===== src/rtl/color_config_master_pkg.sv =====
// Shared definitions for the colour config-bus master: bus widths, register map,
// active-low handshake levels and the master FSM encoding.
package color_config_master_pkg;

  localparam int CFG_ADDR_W = 4;
  localparam int CFG_DATA_W = 14;

  localparam logic [CFG_ADDR_W-1:0] ADDR_VGA_CONFIG  = 4'h1;
  localparam logic [CFG_ADDR_W-1:0] ADDR_VGA_COLOR   = 4'h2;
  localparam logic [CFG_ADDR_W-1:0] ADDR_VGA_QUADRAN = 4'h3;

  // C_Valid / C_Rdy are both asserted low
  localparam logic BUS_ACTIVE = 1'b0;
  localparam logic BUS_IDLE   = 1'b1;

  typedef enum logic [1:0] {
    ST_IDLE    = 2'd0,
    ST_LOAD    = 2'd1,
    ST_DRIVE   = 2'd2,
    ST_RELEASE = 2'd3
  } cfg_state_e;

endpackage


===== src/rtl/color_config_master_fifo.sv =====
// Command queue: synchronous FIFO with RAM-style storage and a registered read port
// that presents the popped entry on the cycle after the pop.
module color_cmd_fifo #(
  parameter int DEPTH = 4,
  parameter int WIDTH = 18,
  localparam int PTR_W = (DEPTH > 1) ? $clog2(DEPTH) : 1,
  localparam int CNT_W = $clog2(DEPTH + 1)
) (
  input  logic             Clk,
  input  logic             Rst,
  input  logic             Push,
  input  logic [WIDTH-1:0] Push_Data,
  input  logic             Pop,
  output logic [WIDTH-1:0] Pop_Data,
  output logic             Full,
  output logic             Empty,
  output logic [CNT_W-1:0] Count
);

  logic [WIDTH-1:0] mem_q [DEPTH];
  logic [WIDTH-1:0] rd_data_q;
  logic [PTR_W-1:0] wr_ptr_q, rd_ptr_q;
  logic [CNT_W-1:0] count_q;
  logic             do_push, do_pop;

  assign Full     = (count_q == CNT_W'(DEPTH));
  assign Empty    = (count_q == '0);
  assign Count    = count_q;
  assign Pop_Data = rd_data_q;
  assign do_push  = Push && !Full;
  assign do_pop   = Pop && !Empty;

  function automatic logic [PTR_W-1:0] ptr_inc(input logic [PTR_W-1:0] p);
    return (p == PTR_W'(DEPTH - 1)) ? '0 : p + 1'b1;
  endfunction

  // Storage and read register carry no reset so they map onto block RAM
  always_ff @(posedge Clk) begin
    if (do_push) mem_q[wr_ptr_q] <= Push_Data;
    if (do_pop)  rd_data_q <= mem_q[rd_ptr_q];
  end

  always_ff @(posedge Clk or posedge Rst) begin
    if (Rst) begin
      wr_ptr_q <= '0;
      rd_ptr_q <= '0;
      count_q  <= '0;
    end else begin
      if (do_push) wr_ptr_q <= ptr_inc(wr_ptr_q);
      if (do_pop)  rd_ptr_q <= ptr_inc(rd_ptr_q);
      case ({do_push, do_pop})
        2'b10:   count_q <= count_q + 1'b1;
        2'b01:   count_q <= count_q - 1'b1;
        default: count_q <= count_q;
      endcase
    end
  end

endmodule


===== src/rtl/color_config_master.sv =====
// Config-bus master: queues upstream colour commands and issues each one over an
// active-low valid/acknowledge handshake with a bounded wait for the acknowledge.
module color_config_master
  import color_config_master_pkg::*;
#(
  parameter int C_ADDR_WIDTH   = CFG_ADDR_W,
  parameter int C_DATA_WIDTH   = CFG_DATA_W,
  parameter int FIFO_DEPTH     = 4,
  parameter int TIMEOUT_CYCLES = 255
) (
  input  logic                    Clk,
  input  logic                    Rst,
  input  logic                    Cmd_Valid,
  input  logic [C_ADDR_WIDTH-1:0] Cmd_Addr,
  input  logic [C_DATA_WIDTH-1:0] Cmd_Data,
  output logic                    Cmd_Rdy,
  output logic [C_ADDR_WIDTH-1:0] C_Addr,
  output logic [C_DATA_WIDTH-1:0] C_Data,
  output logic                    C_Valid,
  input  logic                    C_Rdy,
  output logic                    Done,
  output logic                    Err,
  output logic [C_ADDR_WIDTH-1:0] Err_Addr,
  output logic                    Busy
);

  localparam int ENT_W = C_ADDR_WIDTH + C_DATA_WIDTH;
  localparam int CNT_W = $clog2(FIFO_DEPTH + 1);
  localparam int TO_W  = $clog2(TIMEOUT_CYCLES + 1);

  cfg_state_e              state_q, state_d;
  logic [TO_W-1:0]         timeout_q, timeout_d;
  logic [C_ADDR_WIDTH-1:0] c_addr_q, c_addr_d, err_addr_q, err_addr_d;
  logic [C_DATA_WIDTH-1:0] c_data_q, c_data_d;
  logic                    c_valid_q, c_valid_d;
  logic                    done_q, done_d, err_q, err_d;

  logic             fifo_push, fifo_pop, fifo_full, fifo_empty;
  logic [ENT_W-1:0] fifo_rd_data;
  logic [CNT_W-1:0] fifo_count;

  assign Cmd_Rdy   = (fifo_count < CNT_W'(FIFO_DEPTH));
  assign fifo_push = Cmd_Valid && !fifo_full;
  assign fifo_pop  = (state_q == ST_IDLE) && !fifo_empty;
  assign Busy      = (state_q != ST_IDLE) || !fifo_empty;

  color_cmd_fifo #(
    .DEPTH (FIFO_DEPTH),
    .WIDTH (ENT_W)
  ) u_fifo (
    .Clk       (Clk),
    .Rst       (Rst),
    .Push      (fifo_push),
    .Push_Data ({Cmd_Addr, Cmd_Data}),
    .Pop       (fifo_pop),
    .Pop_Data  (fifo_rd_data),
    .Full      (fifo_full),
    .Empty     (fifo_empty),
    .Count     (fifo_count)
  );

  // LOAD exists because the queue's read register delivers the head one cycle after the pop
  always_comb begin
    state_d    = state_q;
    timeout_d  = timeout_q;
    c_addr_d   = c_addr_q;
    c_data_d   = c_data_q;
    c_valid_d  = c_valid_q;
    err_addr_d = err_addr_q;
    done_d     = 1'b0;
    err_d      = 1'b0;
    case (state_q)
      ST_IDLE: begin
        if (fifo_pop) state_d = ST_LOAD;
      end
      ST_LOAD: begin
        {c_addr_d, c_data_d} = fifo_rd_data;
        c_valid_d = BUS_ACTIVE;
        timeout_d = '0;
        state_d   = ST_DRIVE;
      end
      ST_DRIVE: begin
        if (C_Rdy == BUS_ACTIVE) begin
          c_valid_d = BUS_IDLE;
          done_d    = 1'b1;
          state_d   = ST_RELEASE;
        end else if (timeout_q == TO_W'(TIMEOUT_CYCLES - 1)) begin
          c_valid_d  = BUS_IDLE;
          err_d      = 1'b1;
          err_addr_d = c_addr_q;
          state_d    = ST_RELEASE;
        end else begin
          timeout_d = timeout_q + 1'b1;
        end
      end
      ST_RELEASE: begin
        if (C_Rdy == BUS_IDLE) state_d = ST_IDLE;
      end
      default: state_d = ST_IDLE;
    endcase
  end

  always_ff @(posedge Clk or posedge Rst) begin
    if (Rst) begin
      state_q    <= ST_IDLE;
      timeout_q  <= '0;
      c_addr_q   <= '0;
      c_data_q   <= '0;
      c_valid_q  <= BUS_IDLE;
      err_addr_q <= '0;
      done_q     <= 1'b0;
      err_q      <= 1'b0;
    end else begin
      state_q    <= state_d;
      timeout_q  <= timeout_d;
      c_addr_q   <= c_addr_d;
      c_data_q   <= c_data_d;
      c_valid_q  <= c_valid_d;
      err_addr_q <= err_addr_d;
      done_q     <= done_d;
      err_q      <= err_d;
    end
  end

  assign C_Addr   = c_addr_q;
  assign C_Data   = c_data_q;
  assign C_Valid  = c_valid_q;
  assign Done     = done_q;
  assign Err      = err_q;
  assign Err_Addr = err_addr_q;

endmodule


===== config.mk =====
export PLATFORM = ihp-sg13g2
export DESIGN_NAME = color_config_master
export DESIGN_NICKNAME = d
export VERILOG_FILES = /design/src/rtl/color_config_master_pkg.sv /design/src/rtl/color_config_master_fifo.sv /design/src/rtl/color_config_master.sv
export SDC_FILE = /design/constraint.sdc
export NUM_CORES = 1
export LEC_CHECK = 0
export ABC_AREA = 1
export ABC_CLOCK_PERIOD_IN_PS = 2650
export BUFFER_PORTS_ARGS = -buffer_cell sg13g2_buf_4
export CAP_MARGIN = 20
export CORE_MARGIN = 18
export CORE_UTILIZATION = 55
export CTS_CLUSTER_SIZE = 7
export DETAILED_ROUTE_END_ITERATION = 8
export GPL_TIMING_DRIVEN = 0
export PLACE_DENSITY_LB_ADDON = 0.08
export SLEW_MARGIN = 20
export SYNTH_ARGS = -nofsm -noshare
export SYNTH_HDL_FRONTEND = slang
export SYNTH_SLANG_ARGS = --single-unit
export TNS_END_PERCENT = 20

===== constraint.sdc =====
create_clock -name Clk -period 2.65 [get_ports Clk]
set_clock_uncertainty 0.1 [all_clocks]
set_input_delay 0.1325 -clock Clk [delete_from_list [all_inputs] [get_ports Clk]]
set_output_delay 0.1325 -clock Clk [all_outputs]
set_load 0.01 [all_outputs]

==> results of run 1 <==
worst max-delay path, delay by kind of cell, from the launching register on:
| kind | cells | cell delay, ns |
|---|---|---|
| AND/OR/NAND/NOR | 3 | 0.31 |
| buffers and inverters | 4 | 0.81 |
| flip-flops | 1 | 0.21 |
| AO/OA/AOI/OAI | 2 | 0.19 |
synthesized netlist by cell type:
cell      number
nand2b_1      36
nand4_1        3
inv_4          3
buf_8         10
nor3_1         4
nand3_1       30
and2_1         1
dfrbpq_1     132
xnor2_1        3
a21oi_1       24
buf_4          3
inv_1         52
nor2b_1        2
nor2_2         3
inv_2          2
a22oi_1        1
buf_16         9
o21ai_1      129
tiehi          1
nand2_1      129
nor2_1        47
buf_1          6
buf_2          9
xor2_1         1
a21oi_2        1
nand3b_1       1
mux2_1         4
nand2_2        7
worst max path at each step:
stage                                to  slack (ns)  cells past startpoint
global route         u_fifo.mem_q[2][6]        0.78                      9
floorplan                     C_Addr[0]        1.48                      1
finish              u_fifo.mem_q[1][16]        0.90                      9
CTS                 u_fifo.mem_q[1][11]        0.89                      8
detailed placement  u_fifo.mem_q[1][11]        0.90                      8
global placement              C_Addr[2]        1.13                      2
where the power goes:
group | switching [mW] | internal, mW | total (mW)
Combinational | 1.33 | 1.07 | 2.40
Sequential | 0.294 | 3.90 | 4.19
Clock | 0.732 | 1.79 | 2.52
registers in the layout (all words and copies together), names as in the netlist:
register,count
u_fifo.mem_q,72
u_fifo.Pop_Data,18
C_Data,14
timeout_q,8
C_Addr,4
Err_Addr,4
u_fifo.Count,3
state_q,2
u_fifo.rd_ptr_q,2
u_fifo.wr_ptr_q,2
C_Valid,1
Done,1
Err,1
stage by stage:
stage          hold WS [ns]  power [mW]  worst slack (ns)  cells
6_report              0.187        9.12             0.895    909
5_1_grt               0.184        9.56             0.783    909
4_1_cts               0.183        9.13             0.892    909
3_5_place_dp          0.174        6.56             0.904    835
3_3_place_gp          0.166        6.31              1.13    790
2_1_floorplan        0.0884        5.67              1.48    742
per-layer routing:
metal / part of all wire [%] / vias to the layer above / wire length [µm]
Metal1: - / 2644 / -
Metal2: 56 / 2376 / 12500
Metal3: 41 / 143 / 9250
Metal4: 3.2 / 2 / 727
Metal5: 0.013 / - / 3
final cells by class:
cell class	count	area share, %
multi-input cells	426	24.6
repair buffers	114	9.24
clock buffers	49	10.2
clock inverters	4	0.147
tie cells	90	4.42
flip-flops and latches	132	43.7
inverters	57	2.23
plain buffers	37	5.49
kinds of logic (layout without fill, tap and decap cells):
group                  after synthesis  after routing  share of synthesized area (%)
AND/OR/NAND/NOR                    263            263                           18.6
AO/OA/AOI/OAI                      155            155                           12.6
flip-flops                         132            132                           57.5
buffers and inverters               94            261                           10.2
XOR/XNOR                             4              4                          0.516
multiplexers                         4              4                          0.645
other                                1             90                         0.0645
==> impl_metrics.csv, run 1 <==
group,metric,value,unit
final_layout,multi_input_area,3640,µm²
clocking,cts_made_buffers,49,
hold_path,worst_hold_startpoint,"u_fifo.mem_q[0][15]",
clocking,cts_tree,"built",
hold_path,holdPathEnd,"u_fifo.mem_q[0][15]",
die,io_pins,49,
timing,hold_viol,0,
placed_design,io_buffers,48,
routing,drtAntennaViolNets,0,
grt,grt_max_degree,17,
final_layout,diodes,0,
power_and_ir_drop,ir_drop,8170,µV
grt,use_metal2,26.2,%
worst_setup_path,reg2regPathDepth,9,
synthesis,synth.distinct_cells,28,
worst_setup_path,max_stage_delay,0.32,ns
timing,fin_crit,1.75,ns
die,n_tap_cell,0,
hold_path,hold_class,"reg -> reg",
power_and_ir_drop,power_density,616,nW/µm²
worst_setup_path,crit_chain,"nor2_2, a21oi_2, nand3_1, buf_8, buf_1, buf_16, buf_1, nand2_1, o21ai_1",
timing,drv_slew,0,
routing,via_per_inst,5.68,
clocking,cts_setup_buffers,0,
worst_setup_path,critPathMaxFanout,8,
final_layout,layout.nets,929,
die,start_util,56.4,%
final_layout,fillers,858,
synthesis,syn_area,11300,µm²
placed_design,gp_congestion,0.461,
worst_setup_path,worstSetupStartpointType,"register",
final_layout,seq_area,6470,µm²
routing,drtPass1Iterations,4,
timing,fin_crit_sh,66.2,%
worst_setup_path,crit_path_frequent_cell,"buf_1",
synthesis,ys_ff_latch,132,
clocking,cts.clk_slew.worst_paths,0.02,ns
synthesis,synth_top_area_share,57.5,%
routing,drt_iter0_markers,287,
grt,use_metal4,0.283,%
power_and_ir_drop,p_leak,450,nW
final_layout,fin_area,14800,µm²
clocking,cts_hold_buf,21,
routing,wl,22.4,mm
timing,slew_headroom,84.3,%
worst_setup_path,crit_required,2.78,ns
timing,fmax,570,MHz
status,violations,"fanout limit",
status,outcome,"complete, but fails checks",
clocking,cts_num_sinks,132,
placed_design,placed_cell_area,12900,µm²
die,dieArea,32100,µm²
grt,grt-busiest-layer,"Metal2",
die,core_area,19900,µm²
final_layout,most-common-layout-cells,"dfrbpq_1, nand2_1, o21ai_1, tiehi, inv_1",
timing,tns,0,ns
synthesis,yosysSeqAreaShare,57.5,%
clocking,cts-resized-gates,0,
final_layout,utilization,74.2,%
die,num_rows,37,
die,fp.dieW,179,µm
grt,antenna_found_initial,0,
synthesis,syn_area_per_cell,17.2,µm²
worst_setup_path,r2r_slack,0.90,ns
worst_setup_path,worstReg2RegEnd,"u_fifo.mem_q[1][16]",
run,max_cap_violations,0,
routing,post-route-drc-count,0,
grt,grt_usage,9.91,%
clocking,root_buffer,"buf_8",
timing,rsz0062_at_grt,"no",
worst_setup_path,worstSetupPathType,"reg -> reg",
grt,grt_pass1_wl,35.8,mm
synthesis,synthTopCellsByArea,"dfrbpq_1, o21ai_1, nand2_1, buf_16, nor2_1",
worst_setup_path,worstReg2RegStart,"u_fifo.Count[0]",
worst_setup_path,crit_start,"u_fifo.Count[0]",
hold_path,hold_depth,2,
routing,vias,5165,
synthesis,synth_largest_area_cell,"dfrbpq_1",
timing,worst_pin_slew,0.394,ns
final_layout,layout_commonest_cell,"dfrbpq_1",
synthesis,postSynthCellCount,653,
timing,drv_fanout,1,
grt,gr-total-overflow,0,
final_layout,drive_above_1_share,15.8,%
placed_design,dpl.hpwl,16.7,mm
worst_setup_path,arrival,1.88,ns
routing,route.detailed.wl_per_inst,24.7,µm
timing,setup_violations,0,
clocking,clk_latency,0.37,ns
worst_setup_path,critPathSlowestCell,"buf_1",
worst_setup_path,cp-end-kind,"register",
grt,grt_pass1_vias,5285,
synthesis,yosysWarnings,1,
clocking,htreeDepth,5,
die,dieHeight,179,µm
grt,grt_use_metal3,14.5,%
final_layout,area.growth.synth_to_final,31.4,%
clocking,cts_buffer_depth,3,
No activity file was read; power rests on OpenSTA's default activity.
==> inputs of run 2 (changes only) <==
Settings changed: ABC_CLOCK_PERIOD_IN_PS 2650 to 1800.
Clock period 2.65 ns to 1.8 ns, I/O delays scaled along.
==> run 2 against run 1 <==
Net effect:
- clock power rose by 47%
- die area did not move
- maximum frequency rose by 4.8%
- critical path type unchanged
- sequential cell count did not move
- sequential power rose by 47%
- the run still ends with fanout limit unresolved
- count of clock-buffer cells in the layout did not move
- first-iteration DRC count fell by 11%
==> impl_metrics.csv, run 2 (synthesis results as in run 1) <==
group,metric,value,unit
worst_setup_path,r2r_slack,0.13,ns
final_layout,layout.nets,929,
grt,grt_usage,9.91,%
timing,worst_pin_slew,0.272,ns
worst_setup_path,max_stage_delay,0.22,ns
run,max_cap_violations,0,
routing,wl,22.4,mm
final_layout,diodes,0,
final_layout,fillers,860,
worst_setup_path,crit_chain,"buf_4, buf_1, inv_4, buf_1, buf_2, buf_1, nand3_1, o21ai_1, nand2_1, o21ai_1",
timing,drv_fanout,1,
status,outcome,"complete, but fails checks",
routing,via_per_inst,5.59,
worst_setup_path,crit_required,1.93,ns
clocking,htreeDepth,5,
final_layout,largest_register_ff_count,72,
routing,drt_iter0_markers,255,
final_layout,fin_area,14800,µm²
timing,slew_headroom,89.1,%
clocking,cts_num_sinks,132,
worst_setup_path,worstSetupPathType,"reg -> reg",
power_and_ir_drop,power_density,906,nW/µm²
power_and_ir_drop,ir_drop,12000,µV
hold_path,hold_class,"in -> reg",
final_layout,utilization,74.2,%
timing,fin_crit_sh,93.0,%
timing,tns,0,ns
die,n_tap_cell,0,
placed_design,placed_cell_area,12900,µm²
clocking,cts.clk_slew.worst_paths,0.02,ns
placed_design,gp_congestion,0.461,
power_and_ir_drop,p_leak,450,nW
grt,gr-total-overflow,0,
die,core_area,19900,µm²
worst_setup_path,worstSetupStartpointType,"register",
timing,fin_crit,1.67,ns
clocking,cts_buffer_depth,3,
power_and_ir_drop,power,13.4,mW
hold_path,hold_depth,3,
worst_setup_path,arrival,1.80,ns
worst_setup_path,crit_path_frequent_cell,"buf_1",
die,fp.dieW,179,µm
die,dieHeight,179,µm
grt,grt_pass1_vias,5285,
routing,drtAntennaViolNets,0,
clocking,root_buffer,"buf_8",
worst_setup_path,critPathSlowestCell,"buf_1",
die,io_pins,49,
final_layout,regMostFlops,"u_fifo.mem_q",
timing,hold_viol,0,
placed_design,dpl.hpwl,16.7,mm
clocking,cts_tree,"built",
worst_setup_path,critPathTopFamily,"buffers and inverters",
final_layout,layout_commonest_cell,"dfrbpq_1",
hold_path,worst_hold_startpoint,"C_Rdy",
timing,setup_violations,0,
timing,fmax,597,MHz
placed_design,io_buffers,48,
worst_setup_path,cp-end-kind,"register",
worst_setup_path,worstReg2RegStart,"u_fifo.rd_ptr_q[1]",
worst_setup_path,worstReg2RegEnd,"u_fifo.Pop_Data[15]",
timing,drv_slew,0,
status,violations,"fanout limit",
clocking,clk_latency,0.37,ns
routing,route.detailed.wl_per_inst,24.7,µm
clocking,cts_setup_buffers,0,
grt,grt_pass1_wl,35.8,mm
routing,post-route-drc-count,0,
die,num_rows,37,
worst_setup_path,crit_buf_inv,6,
worst_setup_path,critPathMaxFanout,8,
routing,drtPass1Iterations,4,
hold_path,holdPathEnd,"Done",
timing,rsz0062_at_grt,"no",
final_layout,drive_above_1_share,16.3,%
die,dieArea,32100,µm²
die,start_util,56.4,%
worst_setup_path,reg2regPathDepth,10,
grt,grt_max_degree,17,
final_layout,area.growth.synth_to_final,31.5,%
grt,antenna_found_initial,0,
final_layout,most-common-layout-cells,"dfrbpq_1, nand2_1, o21ai_1, tiehi, inv_1",
routing,vias,5085,
clocking,cts_made_buffers,49,
run 2: how the worst max path moves through the flow:
stage	startpoint	to	depth (start not counted)
3_5_place_dp	u_fifo.Count[0]	u_fifo.mem_q[1][11]	8
5_1_grt	u_fifo.rd_ptr_q[1]	u_fifo.Pop_Data[15]	10
3_3_place_gp	Rst	C_Addr[2]	2
4_1_cts	u_fifo.Count[0]	u_fifo.mem_q[1][11]	8
2_1_floorplan	Rst	C_Addr[0]	1
6_report	u_fifo.rd_ptr_q[1]	u_fifo.Pop_Data[15]	10
run 2: timing repair:
| action | 4_1_cts | 5_1_grt |
|---|---|---|
| endpoints found under the setup margin | 0 | 38 |
| resized for setup | 0 | 4 |
| hold buffers | 21 | 0 |
| hold endpoints to repair | 81 | 0 |
run 2: worst min-delay path, delay by kind of cell:
| kind | cells | cell delay, ns |
|---|---|---|
| simple gates | 1 | 0.03 |
| buf+inv | 2 | 0.44 |
run 2: per-stage QoR:
step / std cells / setup slack, ns / hold slack (ns)
final: 909 / 0.126 / 0.147
after global placement: 790 / 0.324 / 0.123
after detailed placement: 835 / 0.0543 / 0.132
after floorplan: 742 / 0.670 / 0.0459
after global routing: 909 / 0.0267 / 0.141
after CTS: 909 / 0.0415 / 0.141
run 2: where the power goes:
group	internal [mW]	switching, mW
Clock	2.64	1.08
Combinational	1.57	1.97
Sequential	5.74	0.430
Total	9.94	3.48
run 2: area by class of cell:
cell class	instances	area, µm²	share of cell area, %
Timing Repair Buffer	114	1370	9.28
Tie cell	90	653	4.41
Inverter	57	330	2.23
Clock inverter	4	21.8	0.147
Buffer	37	813	5.49
Multi-Input combinational cell	426	3640	24.6
Clock buffer	49	1500	10.2
Sequential cell	132	6470	43.7
run 2: routing by layer:
metal	wire [µm]	track usage, %	vias to the layer above
Metal5	3	0	-
Metal4	711	0.283	2
Metal3	9200	14.5	118
Metal2	12500	26.2	2319
Metal1	-	-	2646
==> inputs of run 3 (changes only) <==
Settings changed: ABC_AREA 1 to not set.
==> run 3 against run 2 <==
Net effect:
- the flow still finishes with violations (fanout limit)
- die area shrank 6.2%
- non-clock buffer count shrank 36
- sequential power grew 3%
- setup slack gained 0.023 ns
==> impl_metrics.csv, run 3 <==
group,metric,value,unit
power_and_ir_drop,pwr-share-clk,18.8,%
routing,drt_iter0_markers,126,
placed_design,io_buffers,48,
power_and_ir_drop,p_seq_share,55.3,%
clocking,root_buffer,"buf_4",
run,max_cap_violations,0,
clocking,clk_latency,0.43,ns
worst_setup_path,worstSetupPathType,"reg -> reg",
synthesis,synthFlopType,"dfrbpq_1",
power_and_ir_drop,switching_share,20.4,%
worst_setup_path,cp-end-kind,"register",
clocking,cts_made_buffers,49,
routing,via_per_inst,5.61,
power_and_ir_drop,p_int,9.11,mW
synthesis,postSynthCellCount,374,
synthesis,synth_largest_area_cell,"dfrbpq_1",
power_and_ir_drop,ir_drop,10800,µV
synthesis,ys_top_cells_by_count,"dfrbpq_1, mux2_1, mux4_1, inv_1",
placed_design,place_ws,-0.0848,ns
routing,drtAntennaViolNets,0,
worst_setup_path,arrival,1.86,ns
clocking,cts.clk_slew.worst_paths,0.04,ns
timing,tns,0,ns
synthesis,yosysMostFrequentCell,"dfrbpq_1",
clocking,cts_num_sinks,132,
grt,grt_pass1_vias,3836,
timing,rsz0062_at_grt,"no",
worst_setup_path,max_stage_delay,0.25,ns
synthesis,ys_ff_latch,132,
routing,wl_metal3,6.96,mm
synthesis,synth_top_area_share,62.3,%
final_layout,largest_register_ff_count,72,
timing,drv_slew,0,
power_and_ir_drop,power_density,872,nW/µm²
routing,drtPass1Iterations,4,
timing,fin_crit,1.65,ns
status,violations,"fanout limit",
die,io_pins,49,
synthesis,syn_area_per_cell,27.8,µm²
die,core_area,18600,µm²
status,outcome,"complete, but fails checks",
clocking,cts_setup_buffers,0,
grt,gr-total-overflow,0,
routing,wl,16.5,mm
timing,drv_fanout,1,
worst_setup_path,critPathMaxFanout,8,
grt,grt_max_degree,17,
final_layout,drive_above_1_share,20.9,%
final_layout,diodes,0,
grt,grt_usage,7.75,%
routing,wl_metal2,9.23,mm
synthesis,yosysSeqAreaShare,62.3,%
synthesis,syn_area,10400,µm²
routing,vias,3412,
final_layout,area.growth.synth_to_final,26.3,%
power_and_ir_drop,p_sw,2.33,mW
die,fp.dieW,173,µm
hold_path,hold_class,"in -> async",
synthesis,synth.distinct_cells,30,
die,start_util,55.8,%
timing,hold_viol,0,
synthesis,yosysWarnings,1,
worst_setup_path,critPathSlowestCell,"buf_1",
timing,setup_violations,0,
clocking,cts_buffer_depth,3,
placed_design,dpl.hpwl,11.9,mm
routing,wl_metal4,300,µm
final_layout,fillers,790,
timing,fin_crit_sh,91.7,%
timing,fmax,606,MHz
worst_setup_path,worstSetupStartpointType,"register",
worst_setup_path,crit_required,2.01,ns
grt,grt_pass1_wl,26.4,mm
clocking,htreeDepth,5,
final_layout,regMostFlops,"u_fifo.mem_q",
routing,post-route-drc-count,0,
final_layout,layout_commonest_cell,"dfrbpq_1",
placed_design,gp_congestion,0.472,
die,dieArea,30100,µm²
final_layout,layout.nets,628,
worst_setup_path,crit_path_frequent_cell,"buf_8",
die,num_rows,36,
die,dieHeight,173,µm
timing,slew_headroom,82.3,%
final_layout,most-common-layout-cells,"dfrbpq_1, mux2_1, tiehi, buf_4, buf_8",
die,n_tap_cell,0,
grt,antenna_found_initial,0,
timing,whs,0.0792,ns
power_and_ir_drop,comb_power_share,25.9,%
worst_setup_path,crit_chain,"buf_8, nor2_1, a21oi_2, nand3_1, buf_4, buf_2, buf_8, buf_1, mux2_1",
synthesis,synthTopCellsByArea,"dfrbpq_1, mux2_1, mux4_1, buf_8, xnor2_1",
clocking,cts_tree,"built",
routing,highest_layer,"Metal4",
timing,worst_pin_slew,0.443,ns
routing,route.detailed.wl_per_inst,27.1,µm
power_and_ir_drop,p_leak,448,nW
timing,worst_slack,0.149,ns
run 3: changes by cell type after synthesis, sizes merged, moves of 6 or more:
cell and change:
xnor2 +6, inv -44, mux4 +18, a21oi -21, buf -14, nand2b -34, o21ai -126, nand3 -19
nand2 -133, mux2 +109, nor2 -38
run 3: cell type report:
| cell class | instances | area (µm²) | area share (%) |
|---|---|---|---|
| multi-input combinational | 205 | 3500 | 26.7 |
| sequential | 132 | 6470 | 49.3 |
| tie | 90 | 653 | 4.98 |
| buffer | 23 | 339 | 2.59 |
| clock buffer | 49 | 856 | 6.53 |
| inverter | 13 | 70.8 | 0.539 |
| clock inverter | 4 | 21.8 | 0.166 |
| timing repair buffer | 92 | 1210 | 9.21 |
run 3: metrics by stage:
step                util, %  instance area [µm²]  power, mW  std cells
floorplan                 -                11000       8.42        463
global placement       63.0                11700       9.16        511
detailed placement     63.9                11900       9.35        535
CTS                    70.5                13100       11.5        608
global route           70.5                13100       12.0        608
finish                 70.5                13100       11.4        608
run 3: cells by family (layout without fill, tap and decap cells):
group	after synthesis	after routing	synth area share, %
DFF	132	132	62.3
muxes	131	131	26.3
and+or+nand+nor	54	54	4.91
buffers and inverters	36	181	3.95
AOI/OAI and AO/OA	10	10	1.08
xor gates and xnor gates	10	10	1.40
other	1	90	0.0699
run 3: per-layer routing:
| layer | global-route usage, % | vias to the layer above |
|---|---|---|
| Metal5 | 0 | - |
| Metal4 | 0.134 | 0 |
| Metal3 | 11.4 | 41 |
| Metal2 | 20.5 | 1530 |
| Metal1 | - | 1841 |
run 3: final timing paths:
| path | start | to | slack (ns) | cells after the start |
|---|---|---|---|---|
| setup / recovery | u_fifo.Count[0] | u_fifo.mem_q[3][15] | 0.15 | 9 |
| hold / removal | Rst | C_Addr[2] | 0.08 | 3 |
| setup reg to reg | u_fifo.Count[0] | u_fifo.mem_q[3][15] | 0.15 | 9 |
| hold reg to reg | C_Valid | C_Valid | 0.19 | 2 |
| max in group asynchronous | Rst | timeout_q[1] | 0.98 | 5 |
| min in group Clk | C_Rdy | Done | 0.09 | 3 |
run 3: critical path, delay by kind of cell, from the launching register on:
| family | cells | cell delay, ns |
|---|---|---|
| and+or+nand+nor | 2 | 0.16 |
| DFF | 1 | 0.18 |
| AOI/OAI and AO/OA | 1 | 0.14 |
| buffers and inverters | 5 | 0.73 |
| muxes | 1 | 0.22 |
run 3: power by group through the flow:
| stage | Sequential (mW) | Combinational (mW) | Clock (mW) |
|---|---|---|---|
| 2_1_floorplan | 6.24 | 2.18 | 0 |
| 3_3_place_gp | 6.34 | 2.82 | 0 |
| 3_5_place_dp | 6.38 | 2.97 | 0 |
| 4_1_cts | 6.34 | 3.02 | 2.17 |
| 5_1_grt | 6.44 | 3.23 | 2.32 |
| 6_report | 6.33 | 2.97 | 2.15 |
run 3: timing repair:
| item | 4_1_cts | 5_1_grt |
|---|---|---|
| hold buffers | 20 | 0 |
| setup endpoints to repair | 30 | 15 |
| hold endpoints to repair | 88 | 0 |
| gates resized for setup | 4 | 2 |
